==> src/rtl/edge_gen.sv <==
// Programmable pulse-train generator: on an accepted start, emits num pulses of high_len/low_len
// cycles on a registered output, then a one-cycle done strobe. Optional abort: EDGE_GEN_ABORT_EN.
module edge_gen #(
  parameter int unsigned CNT_W = 8,
  parameter int unsigned NUM_W = 8
) (
  input  logic             clk,
  input  logic             rst,
  input  logic             start,
  input  logic [CNT_W-1:0] high_len,
  input  logic [CNT_W-1:0] low_len,
  input  logic [NUM_W-1:0] num,
`ifdef EDGE_GEN_ABORT_EN
  input  logic             abort,
`endif
  output logic             ready,
  output logic             busy,
  output logic             a,
  output logic             done
);

  typedef enum logic [1:0] {StIdle, StHigh, StLow, StDone} state_e;

  state_e           state_q, state_d;
  logic [CNT_W-1:0] h_q, h_d, l_q, l_d, phase_q, phase_d;
  logic [NUM_W-1:0] rem_q, rem_d;
  logic             a_q, a_d, busy_q, busy_d, done_q, done_d, ready_q, ready_d;
  logic             abort_w;

`ifdef EDGE_GEN_ABORT_EN
  assign abort_w = abort;
`else
  assign abort_w = 1'b0;
`endif

  always_comb begin
    state_d = state_q;
    h_d     = h_q;
    l_d     = l_q;
    phase_d = phase_q;
    rem_d   = rem_q;
    unique case (state_q)
      StIdle: begin
        if (start) begin
          // Zero-length phases are stretched to one cycle so every pulse has real edges.
          h_d     = (high_len == '0) ? CNT_W'(1) : high_len;
          l_d     = (low_len == '0) ? CNT_W'(1) : low_len;
          rem_d   = num;
          phase_d = '0;
          state_d = (num != '0) ? StHigh : StDone;
        end
      end
      StHigh: begin
        if (abort_w) begin
          phase_d = '0;
          state_d = StDone;
        end else if (phase_q == h_q - CNT_W'(1)) begin
          phase_d = '0;
          state_d = StLow;
        end else begin
          phase_d = phase_q + CNT_W'(1);
        end
      end
      StLow: begin
        if (abort_w) begin
          phase_d = '0;
          state_d = StDone;
        end else if (phase_q == l_q - CNT_W'(1)) begin
          phase_d = '0;
          rem_d   = rem_q - NUM_W'(1);
          state_d = (rem_q == NUM_W'(1)) ? StDone : StHigh;
        end else begin
          phase_d = phase_q + CNT_W'(1);
        end
      end
      StDone: state_d = StIdle;
      default: state_d = StIdle;
    endcase
  end

  // Outputs are decoded from the next state so they come straight out of flops.
  always_comb begin
    a_d     = (state_d == StHigh);
    busy_d  = (state_d == StHigh) || (state_d == StLow);
    done_d  = (state_d == StDone);
    ready_d = (state_d == StIdle);
  end

  always_ff @(posedge clk or posedge rst) begin
    if (rst) begin
      state_q <= StIdle;
      h_q     <= '0;
      l_q     <= '0;
      phase_q <= '0;
      rem_q   <= '0;
      a_q     <= 1'b0;
      busy_q  <= 1'b0;
      done_q  <= 1'b0;
      ready_q <= 1'b1;
    end else begin
      state_q <= state_d;
      h_q     <= h_d;
      l_q     <= l_d;
      phase_q <= phase_d;
      rem_q   <= rem_d;
      a_q     <= a_d;
      busy_q  <= busy_d;
      done_q  <= done_d;
      ready_q <= ready_d;
    end
  end

  assign a     = a_q;
  assign busy  = busy_q;
  assign done  = done_q;
  assign ready = ready_q;

endmodule

==> config.mk <==
export PLATFORM = asap7
export DESIGN_NAME = edge_gen
export DESIGN_NICKNAME = d
export VERILOG_FILES = /design/src/rtl/edge_gen.sv
export SDC_FILE = /design/constraint.sdc
export NUM_CORES = 1
export LEC_CHECK = 0
export BUFFER_PORTS_ARGS = -buffer_cell BUFx4_ASAP7_75t_R
export CORE_MARGIN = 1.2
export CORE_UTILIZATION = 50
export CORNER = BC
export CTS_CLUSTER_DIAMETER = 8
export CTS_CLUSTER_SIZE = 40
export DETAILED_ROUTE_END_ITERATION = 6
export GPL_ROUTABILITY_DRIVEN = 0
export GPL_TIMING_DRIVEN = 1
export PLACE_DENSITY = 0.71
export SLEW_MARGIN = 15
export SYNTH_ARGS = -nofsm -noshare
export SYNTH_HDL_FRONTEND = slang
export SYNTH_SLANG_ARGS = --single-unit
==> constraint.sdc <==
# times in ps, capacitances in fF
create_clock -name clk -period 340 [get_ports clk]
set_clock_uncertainty 5 [all_clocks]
set_input_delay 17 -clock clk [delete_from_list [all_inputs] [get_ports clk]]
set_output_delay 17 -clock clk [all_outputs]
set_load 5 [all_outputs]
==> key figures, run 1 <==
Run status
  • Status: finished, final reports clean

Detailed routing
  • Detail Route Antenna Nets: 0
  • Drt wl/cell: 1.61 µm
  • Via density: 6.48
  • Violation count after the first detailed-route iteration: 50
  • Drt pass-1 iters: 4
  • Detailed Route WL: 666 µm
  • Remaining DRCs: 0
  • Vias: 2675

Yosys
  • Share of the synthesized area in the top cell type: 38.0%
  • Synth warn: 1
  • Area contributors post-synth: DFFASRHQNx1 38%, OA21x2 6.5%, XOR2x2 4.7%
  • Seq/Total Area, Yosys: 38.0%
  • Post-Syn Area per Cell: 0.146 µm²
  • Yosys reg bits: 38
  • Area share of fa/ha/maj cells after synthesis: 0%
  • Area share of xor/xnor cells in the synthesized design: 9.09%
  • Syn Inst Count: 260
  • Largest family of logic cells by synthesized area: simple AND/OR/NAND/NOR gates
  • Cell variety after synth: 42
  • Compound-gate portion of the synthesized area: 21.9%
  • Mapped Area: 37.9 µm²
  • Yosys top cell by area: DFFASRHQNx1
  • Post-synthesis simple-gate area fraction: 22.4%

Critical path
  • Worst EP arrival: 311 ps
  • CP startpoint kind: flop
  • Critical path class: flop to flop
  • Required time of the critical path: 361 ps
  • Crit-path max FO: 12
  • Crit. End Element: flop

Timing
  • Setup TNS: 0 ps
  • # setup viols final: 0
  • Hold slack: 1.44 ps
  • Slew Limit Fails: 0
  • Max-Slew Margin vs Limit: 60.7%
  • Hold Vio Cnt, Final: 0
  • Fmax: 3450 MHz
  • Unrepaired setup endpoints after global routing: false
  • Period utilization: 85.2%
  • Worst slew pin tran: 126 ps
  • Minimum clock period: 290 ps

Global routing
  • Largest net degree at the start of global routing: 27
  • Final global-route overflow total: 0
  • Vias in the first global route: 2398
  • First-pass GRT wire length: 1090 µm
  • Gr usage total: 6.69%

Power and ir drop
  • Worst IR Drop VDD: 0.00435 V
  • Int Pwr: 0.000604 W
  • Psw: 0.000410 W
  • Combinational power share: 50.7%
  • Pwr dens: 22300 nW/µm²
  • Clock network power share: 9.5%
  • Pleak: 23.7 nW
  • Sequential share of power: 39.8%
  • Switching power share of the total: 40.4%
  • Total Power: 0.00101 W

Floorplanning
  • Core Region: 72.3 µm²
  • Boundary Pins: 31
  • Row count: 31
  • Initial core utilization: 52.4%
  • Die width: 11.1 µm
  • Area of the die: 123 µm²
  • Die height: 11.1 µm

Finish
  • Layout area overhead: 19.9%
  • Ant diodes: 0
  • Share of cells above drive strength 1: 36.2%
  • Filler cell count: 403
  • Final instance area: 45.4 µm²
  • Final net count: 377
  • Util after Layout: 62.8%

Worst hold path
  • Hold WC Path Type: input pin to flop

Place
  • Detailed Place HPWL: 505 µm
  • Dpl cell area: 42.6 µm²
  • I/O Buffers: 30

Clock tree
  • Clock Latency Late Sink: 40 ps
  • Post-CTS Setup Bufs: 0
  • Max Root-Sink Buffers: 2
  • Post-CTS Hold Buffers: 21
  • CTS Buf Count: 5
  • CTS resizes: 0
  • Sink Count: 38
  • H-tree Lvls: 2
  • Root buf cell: BUFx2
  • CTS tree: done
  • CTS clock-pin slew for the worst setup and hold paths: 28 ps

Flow run
  • Maxcap violations: 0
-- flip-flops by register name (all words and copies together) (netlist names) --
signal and count:
busy 1, phase_q 8, a 1, ready 1, h_q 8, rem_q 8
done 1, l_q 8, state_q 2
-- worst max-delay path: stages, from the launching register on --
cell,delay (ps)
DFFASRHQNx1,63
AND4x1,32
XNOR2x2,26
OA211x2,28
OAI21x1,10
AOI221x1,60
OR4x1,43
OAI21x1,7
-- cell usage after synthesis, drive strengths merged --
master	n
DFFASRHQN	38
INV	28
OA21	24
NAND2	19
AND3	17
BUF	16
AOI21	15
XOR2	11
XNOR2	10
OAI21	9
OAI22	9
OR3	9
OR4	9
NOR2	8
AO21	7
AND2	6
AND4	4
NOR3	4
OR5	4
AND5	2
OR2	2
AO22	1
AO32	1
AOI221	1
AOI22	1
NAND3	1
OA211	1
OA22	1
OA31	1
TIEHI	1
-- placed cells by master, fill, tap and decap left out, types with 7 or more instances in the layout --
cell,Yosys,final
DFFASRHQNx1,38,38
TIEHIx1,1,38
BUFx2,4,34
BUFx4,1,30
INVx1,28,28
OA21x2,24,24
NAND2x1,18,18
AND3x1,16,16
AOI21x1,15,15
XOR2x2,11,11
OR4x1,9,9
OR3x1,9,9
OAI21x1,9,9
OAI22x1,9,9
NOR2x1,7,7
-- per-layer routing --
layer / vias up / track usage, % / wire length, µm
M6: 0 / 0 / 0
M4: 22 / 2.06 / 44
M7: - / 0 / 0
M5: 0 / 2.30 / 23
M2: 1510 / 16.4 / 293
M3: 111 / 12.1 / 304
M1: 1032 / - / -
-- worst paths after layout --
kind / startpoint / end / slack (ps) / depth (start not counted)
hold / removal: num[3] / rem_q[3] / 1 / 4
hold reg to reg: rem_q[2] / rem_q[2] / 37 / 1
max in group asynchronous: rst / l_q[7] / 254 / 4
min in group asynchronous: rst / a / 9 / 3
setup reg to reg: h_q[0] / phase_q[6] / 50 / 7
setup / recovery: h_q[0] / phase_q[6] / 50 / 7
-- final cells by class --
class	count	area, µm²	area share, %
clock inverters	2	0.146	0.321
multi-input cells	177	20.2	44.5
tie cells	38	1.66	3.66
flip-flops and latches	38	14.4	31.7
well taps	62	1.81	3.98
clock buffers	6	0.539	1.19
inverters	28	1.22	2.70
repair buffers	62	5.44	12.0
-- cells by family after synthesis --
| kind of cell | Yosys count |
|---|---|
| compound gates | 71 |
| other cells | 1 |
| xor+xnor | 21 |
| simple gates | 85 |
| flops | 38 |
| buf+inv | 44 |
-- per-stage QoR --
| stage | setup WS [ps] | std cells |
|---|---|---|
| global placement | 60.2 | 376 |
| detailed placement | 58.7 | 376 |
| floorplan | 95.3 | 297 |
| finish | 50.5 | 413 |
| global route | 47.0 | 413 |
| CTS | 52.9 | 405 |
-- power by group through the flow --
stage	sequential, W	combinational [W]	clock, W
4_1_cts	0.000403	0.000511	0.0000969
5_1_grt	0.000411	0.000535	0.000101
2_1_floorplan	0.000363	0.000529	0
3_5_place_dp	0.000408	0.000505	0
6_report	0.000404	0.000514	0.0000958
3_3_place_gp	0.000407	0.000501	0
(Power assumes the default switching activity.)
==> inputs of run 2 (changes only) <==
--- a/config.mk
+++ b/config.mk
@@ -5,16 +5,18 @@
 export SDC_FILE = /design/constraint.sdc
 export NUM_CORES = 1
 export LEC_CHECK = 0
+export ABC_AREA = 1
 export BUFFER_PORTS_ARGS = -buffer_cell BUFx4_ASAP7_75t_R
+export CAP_MARGIN = 40
 export CORE_MARGIN = 1.2
-export CORE_UTILIZATION = 50
+export CORE_UTILIZATION = 60
 export CORNER = BC
 export CTS_CLUSTER_DIAMETER = 8
 export CTS_CLUSTER_SIZE = 40
 export DETAILED_ROUTE_END_ITERATION = 6
 export GPL_ROUTABILITY_DRIVEN = 0
 export GPL_TIMING_DRIVEN = 1
-export PLACE_DENSITY = 0.71
+export PLACE_DENSITY = 0.82
 export SLEW_MARGIN = 15
 export SYNTH_ARGS = -nofsm -noshare
 export SYNTH_HDL_FRONTEND = slang
==> run 2 against run 1 <==
  * Clock power fell by 8.8%
  * Largest cell class unchanged
  * Sequential cell count did not move
  * Critical path depth rose by 4
==> key figures, run 2 <==
Run status
  • Status: finished, final reports clean

Yosys
  • Yosys reg bits: 38
  • Synth cell count leaders: 42 x NOR2x1, 39 x INVx1, 38 x DFFASRHQNx1
  • Yosys top cell by area: DFFASRHQNx1
  • Cell variety after synth: 29
  • Area contributors post-synth: DFFASRHQNx1 35%, NOR2x1 9.0%, NAND2x1 6.9%
  • Most frequent cell after synthesis: NOR2x1
  • Ys async rst share: 100%
  • Post-Syn Area per Cell: 0.133 µm²
  • Prevailing post-synth register cell: DFFASRHQNx1
  • Syn Inst Count: 305
  • Mapped Area: 40.6 µm²
  • Synth warn: 1
  • Share of the synthesized area in the top cell type: 35.5%
  • Seq/Total Area, Yosys: 35.5%

Power and ir drop
  • Pwr dens: 23200 nW/µm²
  • Pleak: 26.1 nW
  • Worst IR Drop VDD: 0.00622 V

Timing
  • # setup viols final: 0
  • Hold Vio Cnt, Final: 0
  • Fmax: 3600 MHz
  • Minimum clock period: 278 ps
  • Slew Limit Fails: 0
  • Max-Slew Margin vs Limit: 67.5%
  • Final WS setup: 61.9 ps
  • Worst slew pin tran: 104 ps
  • Period utilization: 81.8%
  • Unrepaired setup endpoints after global routing: false
  • Setup TNS: 0 ps

Clock tree
  • Post-CTS Setup Bufs: 0
  • CTS resizes: 0
  • Sink Count: 38
  • Root buf cell: BUFx2
  • CTS Buf Count: 5
  • CTS tree: done
  • Post-CTS Hold Buffers: 27
  • Max Root-Sink Buffers: 2
  • H-tree Lvls: 2
  • CTS clock-pin slew for the worst setup and hold paths: 27 ps
  • Clock Latency Late Sink: 40 ps

Floorplanning
  • Die height: 10.6 µm
  • Die width: 10.6 µm
  • Area of the die: 113 µm²
  • Row count: 29
  • Initial core utilization: 63.6%
  • Boundary Pins: 31
  • Core Region: 63.8 µm²

Critical path
  • CP startpoint: l_q[1]
  • Critical-path cell list: NAND2x2 > NOR2x2 > AOI21x1 > OAI21x1 > INVx2 > OAI21x1 > NOR3x1 > AOI21x1 > BUFx3 > NAND2x2 > XOR2x1
  • Worst path slowest cell: DFFASRHQNx1
  • R2R Path Start: l_q[1]
  • Critical path class: flop to flop
  • Worst Reg-to-Reg Cells: 11
  • FF-to-FF setup slack: 62 ps
  • Worst EP arrival: 299 ps
  • Worst path bufs/invs: 2
  • CP Capture Point: busy
  • Largest stage delay on the critical path: 62 ps
  • CP startpoint kind: flop
  • Crit. path cell count: 11
  • Crit path max-delay family: simple AND/OR/NAND/NOR gates
  • Required time of the critical path: 361 ps
  • Crit. End Element: flop
  • FF-to-FF End: busy
  • Crit-path max FO: 18

Place
  • Setup WS pre-CTS: 69.8 ps
  • Dpl cell area: 46.5 µm²
  • Detailed Place HPWL: 551 µm
  • I/O Buffers: 30
  • # placed instances: 424

Detailed routing
  • Violation count after the first detailed-route iteration: 51
  • M4 wire len: 91 µm
  • M2 Wirelength: 273 µm
  • Via density: 6.37
  • Detailed Route WL: 786 µm
  • Vias: 2970
  • M3 WL post-DR: 402 µm
  • Remaining DRCs: 0
  • Detail Route Antenna Nets: 0
  • Drt wl/cell: 1.69 µm
  • Drt pass-1 iters: 4

Finish
  • Ant diodes: 0
  • Util after Layout: 77.8%
  • Layout area overhead: 22.3%
  • Share of cells above drive strength 1: 31.6%
  • Final instance area: 49.7 µm²
  • Final cell count without fillers: 466
  • Commonest non-fill, non-tap cell in the layout: NOR2x1
  • Final net count: 434
  • Commonest cells after routing, fill and taps aside: 42 x NOR2x1, 39 x INVx1, 39 x BUFx2

Global routing
  • Final global-route overflow total: 0
  • Busiest layer in global routing: M2
  • First-pass GRT wire length: 1210 µm
  • Grt M2 use: 19.9%
  • M4 usage: 2.13%
  • Vias in the first global route: 2678
  • Largest net degree at the start of global routing: 31
  • GR Layer Usage M3: 16.4%
  • Gr usage total: 8.32%

Flow run
  • Maxcap violations: 0

Worst hold path
  • Hold WC Path Type: input pin to flop
-- run 2: cell count changes in the layout (fill, tap and decap cells not counted), sizes merged, moves of 9 or more --
| cell | delta |
|---|---|
| NOR2 | +36 |
| NAND2 | +18 |
| AO21 | +19 |
| INV | +15 |
| OA21 | -13 |
| OR3 | -9 |
| AND3 | -12 |
| OAI21 | +9 |
-- run 2: worst min-delay path, delay by kind of cell --
kind	cells	cell delay (ps)
buffers and inverters	2	28
AO/OA/AOI/OAI	1	8
AND/OR/NAND/NOR	1	9
-- run 2: where the power goes --
part / switching [W] / internal, W
Sequential: 0.000115 / 0.000266
Clock: 0.0000600 / 0.0000273
Combinational: 0.000363 / 0.000324
-- run 2: worst min path at each step --
| stage | from | end | slack [ps] | cells after the start |
|---|---|---|---|---|
| 2_1_floorplan | high_len[0] | h_q[0] | 15 | 2 |
| 3_3_place_gp | high_len[2] | h_q[2] | 33 | 2 |
| 3_5_place_dp | low_len[3] | l_q[3] | 33 | 2 |
| 4_1_cts | low_len[5] | l_q[5] | 0.03 | 3 |
| 5_1_grt | low_len[0] | l_q[0] | 0.7 | 4 |
| 6_report | low_len[0] | l_q[0] | 2 | 4 |
-- run 2: kinds of logic after synthesis --
logic type / share of synthesized area [%]
DFF: 35.5
other: 0.108
AOI/OAI and AO/OA: 20.1
and+or+nand+nor: 28.4
buffers and inverters: 6.78
xor gates and xnor gates: 9.15
-- run 2: cell type report --
type,count,area [µm²]
Clock buffer,6,0.437
Sequential cell,38,14.4
Inverter,43,1.94
Timing Repair Buffer,68,5.96
Multi-Input combinational cell,213,23.4
Tie cell,38,1.66
Clock inverter,2,0.160
Tap cell,58,1.69
Fill cell,300,14.2
-- run 2: stage by stage --
stage / power (W) / hold slack [ps]
final: 0.00115 / 1.92
after floorplan: 0.000996 / 14.9
after global routing: 0.00120 / 0.712
after global placement: 0.00105 / 32.9
after detailed placement: 0.00106 / 33.0
after CTS: 0.00115 / 0.0261
-- run 2: per-layer routing --
layer	vias to the layer above	part of all wire [%]
M7	-	0
M6	0	0
M5	0	2.3
M4	19	12
M3	200	51
M2	1609	35
M1	1142	-
==> inputs of run 3 (changes only) <==
==> constraint.sdc (replaced) <==
# times in ps, capacitances in fF
create_clock -name clk -period 290 [get_ports clk]
set_clock_uncertainty 5 [all_clocks]
set_input_delay 14.5 -clock clk [delete_from_list [all_inputs] [get_ports clk]]
set_output_delay 14.5 -clock clk [all_outputs]
set_load 5 [all_outputs]
==> run 3 against run 2 <==
  * Cell count grew 0.86%
  * Clock power grew 54%
  * Maximum frequency grew 0.95%
  * Power grew 20%
  * First-iteration DRC count shrank 9.8%
  * Non-clock buffer count grew 4
  * Sequential cell count is the same
  * Via count shrank 3.2%
  * Combinational power grew 18%
  * Design area grew 1.0%
  * Sequential power grew 15%
==> key figures, run 3 (same netlist as run 2, synthesis figures left out) <==
Timing
  • Hold Vio Cnt, Final: 0
  • Unrepaired setup endpoints after global routing: false
  • Max-Slew Margin vs Limit: 60.7%
  • Setup TNS: 0 ps
  • Worst slew pin tran: 126 ps
  • # setup viols final: 0
  • Period utilization: 95.0%
  • Slew Limit Fails: 0
  • Fmax: 3630 MHz
  • Minimum clock period: 275 ps

Finish
  • Commonest cells after routing, fill and taps aside: 42 x NOR2x1, 42 x BUFx2, 39 x INVx1
  • Final net count: 438
  • Share of cells above drive strength 1: 32.3%
  • Ant diodes: 0
  • Layout area overhead: 23.5%

Power and ir drop
  • Sequential share of power: 31.8%
  • Int Pwr: 0.000758 W
  • Combinational power share: 58.5%
  • Pleak: 26.5 nW
  • Worst IR Drop VDD: 0.00616 V
  • Psw: 0.000624 W
  • Clock network power share: 9.7%
  • Total Power: 0.00138 W
  • Pwr dens: 27500 nW/µm²
  • Switching power share of the total: 45.2%

Detailed routing
  • Detailed Route WL: 735 µm
  • Remaining DRCs: 0
  • Violation count after the first detailed-route iteration: 46
  • Vias: 2874
  • Drt wl/cell: 1.56 µm
  • Detail Route Antenna Nets: 0
  • Drt pass-1 iters: 2
  • Via density: 6.11

Critical path
  • Largest stage delay on the critical path: 62 ps
  • Required time of the critical path: 313 ps
  • CP startpoint kind: flop
  • Worst path slowest cell: DFFASRHQNx1
  • Crit-path max FO: 18
  • Worst EP arrival: 298 ps
  • Crit. End Element: flop
  • Critical path class: flop to flop
  • Critical-path cell list: NAND2x2 > NOR2x2 > INVx2 > NAND2x1 > XOR2x2 > OAI21x1 > NOR3x1 > AOI21x1 > BUFx3 > NAND2x1 > OA21x2
  • CP dominant cell by count: NAND2x1

Clock tree
  • CTS tree: done
  • Sink Count: 38
  • Root buf cell: BUFx2
  • H-tree Lvls: 2
  • Clock Latency Late Sink: 40 ps
  • CTS Buf Count: 5
  • CTS clock-pin slew for the worst setup and hold paths: 29 ps
  • Max Root-Sink Buffers: 2

Run status
  • Status: finished, final reports clean

Global routing
  • First-pass GRT wire length: 1240 µm
  • Final global-route overflow total: 0
  • Gr usage total: 8.51%
  • Vias in the first global route: 2662
  • Largest net degree at the start of global routing: 31

Floorplanning
  • Boundary Pins: 31
  • Area of the die: 113 µm²
  • Row count: 29
  • Core Region: 63.8 µm²
  • Die height: 10.6 µm
  • Die width: 10.6 µm
  • Initial core utilization: 63.6%

Worst hold path
  • Hold WC Path Type: input pin to flop

Place
  • Detailed Place HPWL: 535 µm
  • I/O Buffers: 30

Flow run
  • Maxcap violations: 0
-- run 3: changes by cell type in the layout (fill, tap and decap cells not counted) --
cell	delta
BUFx12	+1
BUFx2	+3
BUFx3	+1
BUFx6f	-1
BUFx8	+1
INVx3	-1
-- run 3: area by class of cell --
class | count | area (µm²)
tie | 38 | 1.66
timing repair buffer | 72 | 6.20
fill | 320 | 13.7
clock inverter | 1 | 0.0875
clock buffer | 7 | 0.773
inverter | 43 | 1.94
multi-input combinational | 213 | 23.4
tap | 58 | 1.69
sequential | 38 | 14.4
-- run 3: timing repair --
action,in CTS,in global routing
hold buffers,34,3
gates resized for setup,0,0
setup buffers,0,0
endpoints found under the hold margin,19,3
endpoints found under the setup margin,0,0
-- run 3: final timing paths --
check / cells after the start / to / startpoint / slack (ps)
hold / removal: 3 / rem_q[5] / num[5] / 2
min in group asynchronous: 3 / h_q[6] / rst / 9
hold reg to reg: 1 / l_q[0] / l_q[0] / 45
max in group asynchronous: 4 / l_q[5] / rst / 201
setup / recovery: 11 / rem_q[2] / l_q[1] / 15
setup reg to reg: 11 / rem_q[2] / l_q[1] / 15
-- run 3: critical path: cells and delay by family (launching register included) --
kind            cells  cell delay, ps
simple gates        5              89
buf+inv             2              36
compound gates      3              35
xor+xnor            1              26
flops               1              62
-- run 3: routing by layer --
| metal | track usage (%) | wire [µm] | up-vias |
|---|---|---|---|
| M7 | 0 | 0 | - |
| M6 | 0 | 0 | 0 |
| M5 | 2.24 | 22 | 0 |
| M4 | 2.53 | 77 | 27 |
| M3 | 16.5 | 357 | 160 |
| M2 | 20.2 | 277 | 1538 |
| M1 | - | - | 1149 |
-- run 3: stage by stage --
step | hold slack, ps | utilization [%] | setup slack (ps) | instance area (µm²) | cells
5_1_grt | 0.687 | 78.6 | 3.50 | 50.2 | 470
3_3_place_gp | 30.3 | 73.0 | 23.9 | 46.6 | 425
3_5_place_dp | 30.5 | 73.0 | 21.2 | 46.6 | 425
2_1_floorplan | 12.4 | - | 23.2 | 42.3 | 342
4_1_cts | 0.991 | 78.3 | 16.4 | 50.0 | 467
6_report | 2.02 | 78.6 | 14.5 | 50.2 | 470
-- run 3: power by group through the flow --
stage / registers (W) / logic [W] / clock network, W
floorplan: 0.000411 / 0.000757 / 0
global placement: 0.000443 / 0.000784 / 0
detailed placement: 0.000445 / 0.000793 / 0
CTS: 0.000439 / 0.000807 / 0.000134
global route: 0.000447 / 0.000847 / 0.000140
finish: 0.000439 / 0.000808 / 0.000135
